--- src/rtl/response_builder.sv ---
`default_nettype none
// ============================================================================
// Module   : response_builder
// Brief    : Averages per-loop TERO oscillation counts, compares loop pairs
//            into a PUF response word and offers it on a valid/ready port.
// Revision : 1.0 - initial release
// ============================================================================
module response_builder #(
    parameter int NUM_LOOPS     = 4,
    parameter int SEL_BITS      = $clog2(NUM_LOOPS-1)+1,
    parameter int COUNT_BITS    = 32,
    parameter int AVG_SHIFT     = 12,
    parameter int AVG_BITS      = 16,
    parameter int RESPONSE_BITS = NUM_LOOPS/2
) (
    input  logic                     clk,
    input  logic                     reset,
    input  logic                     store_response_puf,
    input  logic [SEL_BITS-1:0]      select_puf,
    input  logic [COUNT_BITS-1:0]    counter_value,
    input  logic                     fsm_done,
    output logic [RESPONSE_BITS-1:0] response,
    output logic                     response_valid,
    input  logic                     response_ready,
    output logic                     busy,
    output logic                     error
);

    localparam int c_pair_bits = (RESPONSE_BITS > 1) ? $clog2(RESPONSE_BITS) : 1;
    localparam logic [c_pair_bits-1:0] c_last_pair = c_pair_bits'(RESPONSE_BITS-1);

    typedef enum logic [1:0] {
        S_COLLECT      = 2'd0,
        S_COMPARE      = 2'd1,
        S_OUTPUT       = 2'd2,
        S_WAIT_RELEASE = 2'd3
    } state_t;

    state_t                   r_state;
    state_t                   w_state_next;
    logic [AVG_BITS-1:0]      r_avg [NUM_LOOPS];
    logic [NUM_LOOPS-1:0]     r_captured;
    logic [c_pair_bits-1:0]   r_pair;
    logic [RESPONSE_BITS-1:0] r_response;
    logic                     r_valid;
    logic                     r_error;

    logic [COUNT_BITS-1:0]    w_shifted;
    logic [AVG_BITS-1:0]      w_avg_in;
    logic [NUM_LOOPS-1:0]     w_sel_onehot;
    logic [NUM_LOOPS-1:0]     w_captured_next;
    logic [RESPONSE_BITS-1:0] w_pair_gt;
    logic                     w_in_collect;
    logic                     w_sel_in_range;
    logic                     w_store_ok;
    logic                     w_duplicate;
    logic                     w_incomplete;
    logic                     w_error_set;

    // Averages that do not fit in AVG_BITS saturate instead of wrapping.
    assign w_shifted = counter_value >> AVG_SHIFT;
    assign w_avg_in  = ((w_shifted >> AVG_BITS) != '0) ? '1 : w_shifted[AVG_BITS-1:0];

    generate
        for (genvar i = 0; i < NUM_LOOPS; i++) begin : g_sel
            assign w_sel_onehot[i] = (select_puf == SEL_BITS'(i));
        end
        for (genvar j = 0; j < RESPONSE_BITS; j++) begin : g_pair
            assign w_pair_gt[j] = (r_avg[2*j] > r_avg[2*j+1]);
        end
    endgenerate

    assign w_in_collect    = (r_state == S_COLLECT);
    assign w_sel_in_range  = |w_sel_onehot;
    assign w_store_ok      = w_in_collect & store_response_puf & w_sel_in_range;
    assign w_duplicate     = |(w_sel_onehot & r_captured);
    assign w_captured_next = r_captured | (w_store_ok ? w_sel_onehot : '0);
    assign w_incomplete    = ~&w_captured_next;

    // The completeness check sees a capture landing on the same edge as fsm_done.
    assign w_error_set = (store_response_puf & (~w_in_collect | ~w_sel_in_range | w_duplicate))
                       | (w_in_collect & fsm_done & w_incomplete);

    always_ff @(posedge clk or negedge reset) begin
        if (!reset) begin
            r_state <= S_COLLECT;
        end else begin
            r_state <= w_state_next;
        end
    end

    always_comb begin
        w_state_next = r_state;
        case (r_state)
            S_COLLECT:      if (fsm_done)                  w_state_next = S_COMPARE;
            S_COMPARE:      if (r_pair == c_last_pair)     w_state_next = S_OUTPUT;
            S_OUTPUT:       if (r_valid && response_ready) w_state_next = S_WAIT_RELEASE;
            S_WAIT_RELEASE: if (!fsm_done)                 w_state_next = S_COLLECT;
            default:                                       w_state_next = S_COLLECT;
        endcase
    end

    always_ff @(posedge clk or negedge reset) begin
        if (!reset) begin
            for (int i = 0; i < NUM_LOOPS; i++) r_avg[i] <= '0;
        end else if (w_store_ok) begin
            for (int i = 0; i < NUM_LOOPS; i++) begin
                if (w_sel_onehot[i]) r_avg[i] <= w_avg_in;
            end
        end
    end

    always_ff @(posedge clk or negedge reset) begin
        if (!reset) begin
            r_captured <= '0;
        end else if (r_state == S_WAIT_RELEASE && !fsm_done) begin
            r_captured <= '0;
        end else begin
            r_captured <= w_captured_next;
        end
    end

    always_ff @(posedge clk or negedge reset) begin
        if (!reset) begin
            r_pair <= '0;
        end else if (r_state == S_COMPARE && r_pair != c_last_pair) begin
            r_pair <= r_pair + c_pair_bits'(1);
        end else begin
            r_pair <= '0;
        end
    end

    always_ff @(posedge clk or negedge reset) begin
        if (!reset) begin
            r_response <= '0;
        end else if (r_state == S_COMPARE) begin
            for (int j = 0; j < RESPONSE_BITS; j++) begin
                if (r_pair == c_pair_bits'(j)) r_response[j] <= w_pair_gt[j];
            end
        end
    end

    // Valid rises one cycle after entering OUTPUT, once every pair bit has settled.
    always_ff @(posedge clk or negedge reset) begin
        if (!reset) begin
            r_valid <= 1'b0;
        end else if (r_state == S_OUTPUT) begin
            if (!r_valid) begin
                r_valid <= 1'b1;
            end else if (response_ready) begin
                r_valid <= 1'b0;
            end
        end else begin
            r_valid <= 1'b0;
        end
    end

    always_ff @(posedge clk or negedge reset) begin
        if (!reset) begin
            r_error <= 1'b0;
        end else if (w_error_set) begin
            r_error <= 1'b1;
        end
    end

    assign response       = r_response;
    assign response_valid = r_valid;
    assign busy           = (r_state == S_COMPARE) || (r_state == S_OUTPUT);
    assign error          = r_error;

endmodule
`default_nettype wire

--- config.mk ---
export PLATFORM = ihp-sg13g2
export DESIGN_NAME = response_builder
export DESIGN_NICKNAME = d
export VERILOG_FILES = /design/src/rtl/response_builder.sv
export SDC_FILE = /design/constraint.sdc
export NUM_CORES = 1
export LEC_CHECK = 0
export ABC_AREA = 1
export ABC_CLOCK_PERIOD_IN_PS = 1000
export BUFFER_PORTS_ARGS = -buffer_cell sg13g2_buf_2
export CAP_MARGIN = 20
export CORE_MARGIN = 25
export CORE_UTILIZATION = 53
export DETAILED_ROUTE_END_ITERATION = 6
export MAX_ROUTING_LAYER = Metal4
export PLACE_DENSITY = 0.74
export SLEW_MARGIN = 20
export SYNTH_ARGS = -nofsm -noshare
export SYNTH_HDL_FRONTEND = slang
export SYNTH_SLANG_ARGS = --single-unit
--- constraint.sdc ---
create_clock -name clk -period 1 [get_ports clk]
set_input_delay 0 -clock clk [delete_from_list [all_inputs] [get_ports clk]]
set_output_delay 0 -clock clk [all_outputs]
set_load 0.1 [all_outputs]
--- ihp-sg13g2_excerpts/config.mk ---
# Some lines of ihp-sg13g2/config.mk
# A value set with ?= is a default, which the design's own settings replace.
export DONT_USE_CELLS += \
sg13g2_lgcp_1 \
sg13g2_sighold \
sg13g2_slgcp_1 \
sg13g2_dfrbp_2
export MIN_ROUTING_LAYER    ?= Metal2
export MAX_ROUTING_LAYER    ?= Metal5
--- ihp-sg13g2_excerpts/tech.lef ---
# Some lines of ihp-sg13g2/lef/sg13g2_tech.lef
LAYER Metal2
  TYPE ROUTING ;
  DIRECTION VERTICAL ;
  PITCH 0.48 ;
  WIDTH 0.20 ;
END Metal2
LAYER Metal3
  TYPE ROUTING ;
  DIRECTION HORIZONTAL ;
  PITCH 0.42 ;
  WIDTH 0.20 ;
END Metal3
LAYER Metal4
  TYPE ROUTING ;
  DIRECTION VERTICAL ;
  PITCH 0.48 ;
  WIDTH 0.20 ;
END Metal4
LAYER Metal5
  TYPE ROUTING ;
  DIRECTION HORIZONTAL ;
  PITCH 0.42 ;
  WIDTH 0.20 ;
END Metal5
# Some lines of ihp-sg13g2/lef/sg13g2_stdcell.lef
SITE CoreSite
  CLASS CORE ;
  SIZE 0.48 BY 3.78 ;
END CoreSite
--- ihp-sg13g2_excerpts/setRC.tcl ---
# Some lines of ihp-sg13g2/setRC.tcl
# kohm/um and pF/um, for estimates until the routed wires are extracted.
set_layer_rc -layer Metal2 -resistance 2.53519E-03 -capacitance 1.69121E-04
set_layer_rc -layer Metal3 -resistance 1.54329E-03 -capacitance 1.82832E-04
set_layer_rc -layer Metal4 -resistance 6.31424E-04 -capacitance 1.66454E-04
set_layer_rc -layer Metal5 -resistance 6.84051E-04 -capacitance 8.57431E-05
set_wire_rc -signal -resistance 2.07259E-03 -capacitance 1.73072E-04
set_wire_rc -clock -resistance 2.48603E-03 -capacitance 1.44812E-04
--- ihp-sg13g2_excerpts/cells.lib ---
/* Parts of the Liberty data used for synthesis and timing (excerpt, values as in the source).
   Cells: for some kinds of gate, the type with the most instances after synthesis. Some cells of
   the worst setup path after synthesis are included. Some of that path's arcs have their delay
   table, with only the index points near the path's slews and loads. Of an arc's conditions, only
   those that set its delay on the path are kept. Everything else is left out. */
/* ihp-sg13g2/lib/sg13g2_stdcell_typ_1p20V_25C.lib */
library (sg13g2_stdcell_typ_1p20V_25C) {
  delay_model : table_lookup;
  capacitive_load_unit (1,pf);
  leakage_power_unit : "1pW";
  time_unit : "1ns";
  voltage_unit : "1V";
  input_threshold_pct_fall : 50;
  input_threshold_pct_rise : 50;
  nom_temperature : 25;
  nom_voltage : 1.2;
  output_threshold_pct_fall : 50;
  output_threshold_pct_rise : 50;
  slew_lower_threshold_pct_fall : 20;
  slew_lower_threshold_pct_rise : 20;
  slew_upper_threshold_pct_fall : 80;
  slew_upper_threshold_pct_rise : 80;
  operating_conditions (sg13g2_stdcell_typ_1p20V_25C) {
    process : 1;
    temperature : 25;
    voltage : 1.2;
  }
  lu_table_template (TIMING_DELAY_7x7ds1) {
    variable_1 : input_net_transition;
    variable_2 : total_output_net_capacitance;
  }
  cell (sg13g2_dfrbpq_1) {
    area : 48.9888;
    cell_leakage_power : 510.516;
    pin (Q) {
      direction : "output";
      function : "IQ";
      timing () {
        related_pin : "CLK";
        timing_sense : non_unate;
        timing_type : rising_edge;
        cell_rise (TIMING_DELAY_7x7ds1) {
          index_1 ("0.0186, 0.0966, 0.174");
          index_2 ("0.001, 0.0234, 0.039");
          values ( \
            "0.156312, 0.221556, 0.264872", \
            "0.193883, 0.259702, 0.303134", \
            "0.219552, 0.28525, 0.328671" \
          );
        }
      }
    }
    pin (CLK) {
      direction : "input";
      capacitance : 0.00276968;
    }
    pin (D) {
      direction : "input";
      capacitance : 0.00141962;
    }
    pin (RESET_B) {
      direction : "input";
      capacitance : 0.00508666;
    }
    ff (IQ,IQN) {
      clear : "RESET_B'";
      clocked_on : "CLK";
      next_state : "D";
    }
  }
  cell (sg13g2_inv_1) {
    area : 5.4432;
    cell_leakage_power : 63.0032;
    pin (Y) {
      direction : "output";
      function : "!(A)";
    }
    pin (A) {
      direction : "input";
      capacitance : 0.00286745;
    }
  }
  cell (sg13g2_mux2_1) {
    area : 18.144;
    pin (X) {
      direction : "output";
      function : "(!S*A0)+(S*A1)";
      timing () {
        related_pin : "A0";
        timing_sense : positive_unate;
        timing_type : combinational;
        cell_rise (TIMING_DELAY_7x7ds1) {
          index_1 ("0.3294, 0.6408, 1.263");
          index_2 ("0.001, 0.0234");
          values ( \
            "0.170835, 0.242963", \
            "0.218396, 0.296652", \
            "0.278558, 0.370748" \
          );
        }
      }
    }
    pin (A0) {
      direction : "input";
      capacitance : 0.00278055;
    }
    pin (A1) {
      direction : "input";
      capacitance : 0.00288461;
    }
    pin (S) {
      direction : "input";
      capacitance : 0.00505031;
    }
  }
  cell (sg13g2_nand2_1) {
    area : 7.2576;
    cell_leakage_power : 81.2456;
    pin (Y) {
      direction : "output";
      function : "!(A*B)";
    }
    pin (A) {
      direction : "input";
      capacitance : 0.00288593;
    }
    pin (B) {
      direction : "input";
      capacitance : 0.00297812;
    }
  }
  cell (sg13g2_o21ai_1) {
    area : 9.072;
    cell_leakage_power : 126.64;
    pin (Y) {
      direction : "output";
      function : "!((A1+A2)*B1)";
    }
    pin (A1) {
      direction : "input";
      capacitance : 0.00337155;
    }
    pin (A2) {
      direction : "input";
      capacitance : 0.0033406;
    }
    pin (B1) {
      direction : "input";
      capacitance : 0.00320963;
    }
  }
  cell (sg13g2_xor2_1) {
    area : 14.5152;
    pin (X) {
      direction : "output";
      function : "(A^B)";
      timing () {
        related_pin : "A";
        timing_sense : positive_unate;
        timing_type : combinational;
        when : "!B";
        cell_rise (TIMING_DELAY_7x7ds1) {
          index_1 ("0.0186, 0.0966, 0.174, 0.3294");
          index_2 ("0.039, 0.0648, 0.108, 0.18");
          values ( \
            "0.296091, 0.445045, 0.694123, 1.10901", \
            "0.332504, 0.481608, 0.731002, 1.14627", \
            "0.356604, 0.505868, 0.755481, 1.17018", \
            "0.392365, 0.541445, 0.790967, 1.2063" \
          );
        }
      }
    }
    pin (A) {
      direction : "input";
      capacitance : 0.00574527;
    }
    pin (B) {
      direction : "input";
      capacitance : 0.00513561;
    }
  }
}
* After elaboration in Yosys (flattened, before gate mapping)
Cells that the tools add are included.
** Storage, ports and cells
- Output and inout bits :: 5
- Memories kept :: 0
- Bits in registers :: 75
- Bits in latches :: 0
- Bits in writable memories :: 0
- Input bits :: 40
- Bits in read-only memories :: 0
** Cells by class
- Muxes and demuxes :: 12
- Shift operators :: 0
- Add/sub/neg operators :: 1
- Reduce and logical (&&, ||, !) cells :: 19
- Divide/modulo/power cells :: 0
- Order comparisons :: 2
- Bitwise gates (word level) :: 13
- Eq/ne operators :: 10
- Multiply operators :: 0
** Operators with widths (count)
- $gt 16x16->1 :: 2
- $reduce_bool 32->1 :: 1
- $mux 16 :: 1
- $reduce_and 2->1 :: 6
- $mux 2 :: 4
- $mux 4 :: 2
- $ne 2x2->1 const B :: 4
- $pmux 2 s4 :: 1
- $reduce_and 4->1 :: 2
- $reduce_or 4->1 :: 2
- $eq 3x2->1 const B :: 2
- $and 1x1->1 :: 5
- $and 4x4->4 :: 1
- $eq 2x2->1 const B :: 2
- $mux 1 :: 4
- $or 4x4->4 :: 1
- $eq 3x1->1 const B :: 1
- $logic_and 1x1->1 :: 3
- $logic_not 3->1 :: 1
- $not 1->1 :: 3
- $or 1x1->1 :: 3
- $eq 2x1->1 const B :: 1
- $logic_not 1->1 :: 2
- $logic_not 2->1 :: 1
- other kinds (2) :: 2

* Depth between registers and ports, before layout
- Depth after elaboration :: 9
- Gate-level depth with buffers :: 12

* Worst setup path after synthesis
Ideal clock, no wire load.
- Kind :: flip-flop to flip-flop
- Start point :: reg r_state[0]
- End point :: reg r_state[1]
- Required time :: 0.876 ns
- Setup slack :: -0.304 ns
- Clock period less this slack :: 1.304 ns
- Stages on the path, launching flop included :: 3
- Arrival time :: 1.180 ns
- Buffers on the path :: 0
- Cell sequence :: dfrbpq_1 -> xor2_1 -> mux2_1
** On the way
- Word-level cells in the longest chain between the ends :: 3
- Elaborated cells on any way between the ends :: 10
** RTL lines
- start: declaration :: RTL line 39 : state_t r_state;
- start signal: assignment :: RTL line 88 : r_state <= w_state_next;
- $eq 2x2->1 (tied with other cells) :: RTL line 94 : case (r_state)
- $ne 2x2->1 (no line)
- $reduce_and 4->1 (no line)
Several ways; a longest one is shown, not always the timed one.
A chain may end at the register's enable or synchronous reset.

* Final worst setup path
- Start point :: reg r_state[0]
- End point :: reg r_avg[38] (netlist bit)
** On the way
- Word-level cells in the longest chain between the ends :: 4
** RTL lines
- $logic_not 2->1 :: RTL line 73 : assign w_in_collect = (r_state == S_COLLECT);
- $and 1x1->1 (2 in series) :: RTL line 75 : assign w_store_ok = w_in_collect & store_response_puf & w_sel_in_range;
- $reduce_and 2->1 (no line)
- end signal: indexed assignment :: RTL line 108 : if (w_sel_onehot[i]) r_avg[i] <= w_avg_in;
- end: declaration :: RTL line 41 : logic [AVG_BITS-1:0] r_avg [NUM_LOOPS];
Every way passes these cells.

* The excerpt's cells in the synthesized netlist
** Instances and area
- nand2_1 :: count 120, total area 870.9 sq um
- dfrbpq_1 :: count 75, total area 3674.2 sq um
- inv_1 :: count 62, total area 337.5 sq um
- o21ai_1 :: count 60, total area 544.3 sq um
- mux2_1 :: count 15, total area 272.2 sq um
- xor2_1 :: count 2, total area 29.0 sq um
- other types (17) :: count 126, total area 1297.1 sq um
- all cells :: count 460, total area 7025.1 sq um

* Slew, load and delay along the worst setup path after synthesis
Ideal clock, no wire load.
** Start of the path
- Kind :: flip-flop to flip-flop
- Launch clock arrival :: 0.0000 ns
** Arc by arc
- dfrbpq_1 :: arc CLK -> Q, edge in and out rise -> rise, slew at the input 0.0000 ns, output load 0.0291 pF, cell delay 0.2284 ns, arrival at the output 0.2284 ns
- xor2_1 :: arc A -> X, edge in and out rise -> rise, slew at the input 0.1261 ns, output load 0.1028 pF, cell delay 0.7104 ns, arrival at the output 0.9388 ns
- mux2_1 :: arc A0 -> X, edge in and out rise -> rise, slew at the input 0.8618 ns, output load 0.0014 pF, cell delay 0.2413 ns, arrival at the output 1.1801 ns
** At the end point
- Arrival time :: 1.1801 ns
- Required time :: 0.8761 ns
- Setup slack :: -0.3040 ns

==> results.txt <==
----------------------------------------------------
[Outcome]
  Failing checks ... fanout limit, setup timing
  Outcome ... complete, but fails checks

[Layout]
  Share of post-route cells with drive strength above 1 ... 0.285
  Final std cell area, no fill ... 9390 um2
  # diodes ... 0
  Final Net Count ... 628
  Most frequent cells in the layout ... 77 x nand2_1, 70 x dfrbpq_1, 64 x inv_1
  Count of fill cells added during filler insertion ... 538
  Area growth from synthesis to final layout ... 33.7%
  Sequential cell area ... 3680 um2
  Finished Layout Cells ... 600
  Area of combinational cells with multiple inputs ... 3040 um2
  Most common library cell in the layout ignoring fill and taps ... nand2_1

[Synth]
  Fraction of the yosys area taken by sequential cells ... 0.523
  Yosys cell types ... 23
  Cell count after synthesis ... between 400 and 500
  Number of warnings printed during yosys synthesis ... 1
  Synthesized cell area ... 7030 um2
  Synth Register Bits ... 75
  Avg Cell Area, Syn ... 15.3 um2
  Post-Synthesis Net Count ... 500

[Setup path]
  Worst setup EP type ... flip-flop
  Element type at the critical path start ... flip-flop
  Crit path arrival time ... about 1300 ps
  Type of the worst setup path ... reg -> reg
  Required time reported for the critical path endpoint ... approximately 1200 ps
  Maximum net fanout on the critical path ... 7
  FF-to-FF setup slack ... -130 ps

[Floorplanning]
  I/O pin cnt ... 45
  Vertical die dimension ... 165 um
  Floorplan die width ... 165 um
  Row count ... 30
  Core footprint ... 13000 um2
  Initial core utilization ... 0.542
  Floorplan die area ... 27300 um2
  Number of tap cells added at floorplan ... 0

[STA]
  Remaining max-slew budget at the tightest pin ... 0.888
  Part of the cycle the worst path needs ... 1.13
  Max Clock Freq ... 0.886 GHz
  Max-fanout violation count ... 1
  Unrepaired setup endpoints after global routing ... true
  Largest clock skew in the final design ... 4.26 ps
  Final setup slack of the worst path ... -128 ps
  Final count of negative-setup-slack endpoints ... 69
  Slew @ Worst Pin ... 280 ps
  Min Clock Period, post-route ... about 1100 ps
  Final hold violation count ... 0
  Max Slew Vio Count ... 0

[Clock network]
  Skew-Pair Late Insertion Delay ... between 300 and 400 ps
  Clock Tree Root ... buf_4
  Maximum root-to-sink buffer count ... 2
  TritonCTS clock tree ... built
  Clock transition at the register clock pins on the worst setup and hold paths after CTS ... around 40 ps
  Maximum level of the CTS H-tree ... 4
  TritonCTS buffer count ... 17
  Sinks on Clock Net ... 75

[Global route]
  Via count of the first global-routing pass ... 3408
  Wire length of the first global-routing pass ... 21.6 mm
  Antenna violations before repair ... 0
  Maximum number of pins on one net before global-route repair ... 17
  Overall overflow remaining after global route ... 0
  Total routing usage reported by global routing ... 0.0982

[Worst hold path]
  Class of the tightest hold or removal check ... in -> reg

[Route]
  Ratio of routed vias to standard cells ... 5.84
  Initial detailed-routing violation count ... 253
  Overall via count from detail_route ... approximately 3500
  Total Routed Length ... 14.8 mm
  Average detailed-routed wire length per instance ... between 20 and 25 um
  Length of the first detailed-routing pass in iterations ... 4
  Residual DRC count ... 0
  Detail Route Antenna Nets ... 0

[Place]
  Count of placed standard cells including taps ... 545
  Final Wtd Congestion ... 0.597
  Placed wire-length estimate ... roughly 10 mm
  Number of port buffers ... 32
  Placement-stage cell area ... between 7000 and 8000 um2

[Pwr]
  Peak ir drop on the vdd network ... 25.9 mV
  Leakage power ... 316 nW
  Power density cells ... 1340 nW/um2

[Job]
  Max-cap violation count ... 0

----------------------------------------------------
cells by family after synthesis:
family,Yosys count,share of synthesized area
mux,15,0.0387
buf+inv,75,0.0803
compound gates,77,0.101
flops,75,0.523
simple gates,213,0.247
xor+xnor,5,0.0103
synthesized netlist by cell type:
cell type | n | share of area
inv_1 | 62 | 0.048
buf_8 | 6 | 0.020
nand2b_1 | 21 | 0.027
nand2_2 | 1 | 0.0015
mux2_1 | 15 | 0.039
dfrbpq_1 | 75 | 0.52
a22oi_1 | 6 | 0.0093
buf_4 | 4 | 0.0083
xnor2_1 | 3 | 0.0062
nor2_1 | 39 | 0.040
nand4_1 | 4 | 0.0062
nor2b_1 | 6 | 0.0077
nor3_1 | 9 | 0.012
a21oi_1 | 11 | 0.014
nor4_2 | 5 | 0.015
nand3_1 | 5 | 0.0065
nand2_1 | 120 | 0.12
nor3_2 | 1 | 0.0023
nand3b_1 | 1 | 0.0018
buf_2 | 3 | 0.0039
o21ai_1 | 60 | 0.077
xor2_1 | 2 | 0.0041
or4_1 | 1 | 0.0021
layer usage:
metal	wire, um	vias to the layer above	GRT usage
Metal1	-	1814	-
Metal2	8720	1553	0.195
Metal3	5220	135	0.0967
Metal4	815	0	0.00288
Metal5	0	-	-
path summary, 6_finish.rpt:
check | end | depth (start not counted) | startpoint
max in group asynchronous | r_avg[20] | 4 | reset
min in group asynchronous | response_valid | 2 | reset
max reg2reg | r_avg[38] | 6 | r_state[0]
min | r_avg[45] | 4 | counter_value[25]
max | r_avg[38] | 6 | r_state[0]
min reg2reg | response_valid | 1 | response_valid
through the flow:
stage | setup TNS [ps] | total power, W | utilization | hold WS [ps] | setup WS (ps)
after floorplan | -258 | 0.00874 | - | 87.0 | -258
after global placement | -87.1 | 0.00957 | 0.604 | 158 | -17.5
after global routing | -8610 | 0.0132 | 0.725 | 17.0 | -199
final | -3990 | 0.0126 | 0.725 | 7.08 | -128
after detailed placement | -2030 | 0.00973 | 0.604 | 165 | -70.7
after CTS | -2430 | 0.0121 | 0.686 | 2.58 | -87.0
worst max-delay path, cell delays in order (launching register included):
cell      delay (ps)
dfrbpq_2         190
nor3_2           130
nand2_2          120
nor4_2           170
buf_8            170
buf_16            90
mux2_1           140
sequential cells by signal, summed over array words and instances, names as in the netlist:
register,flops
r_avg,64
response_valid,1
r_captured,4
error,1
r_state,2
r_pair,1
response,2
what timing repair did:
item	4_1_cts	5_1_grt
hold buffers	10	0
resized for setup	60	68
setup endpoints to repair	63	74
setup buffers	2	16
endpoints found under the hold margin	17	0
gates cloned	0	0
pin swaps	2	12
final cells by class:
type                            instances  share of cell area
Clock buffer                           26              0.0487
Clock inverter                          5             0.00290
Inverter                               62              0.0365
Multi-Input combinational cell        310               0.324
Sequential cell                        75               0.392
Timing Repair Buffer                  122               0.196
power breakdown:
| part | switching (W) | internal [W] |
|---|---|---|
| Combinational | 0.00228 | 0.00173 |
| Clock | 0.000842 | 0.00132 |
| Sequential | 0.000481 | 0.00591 |
Power figures use the tool's default switching activity.
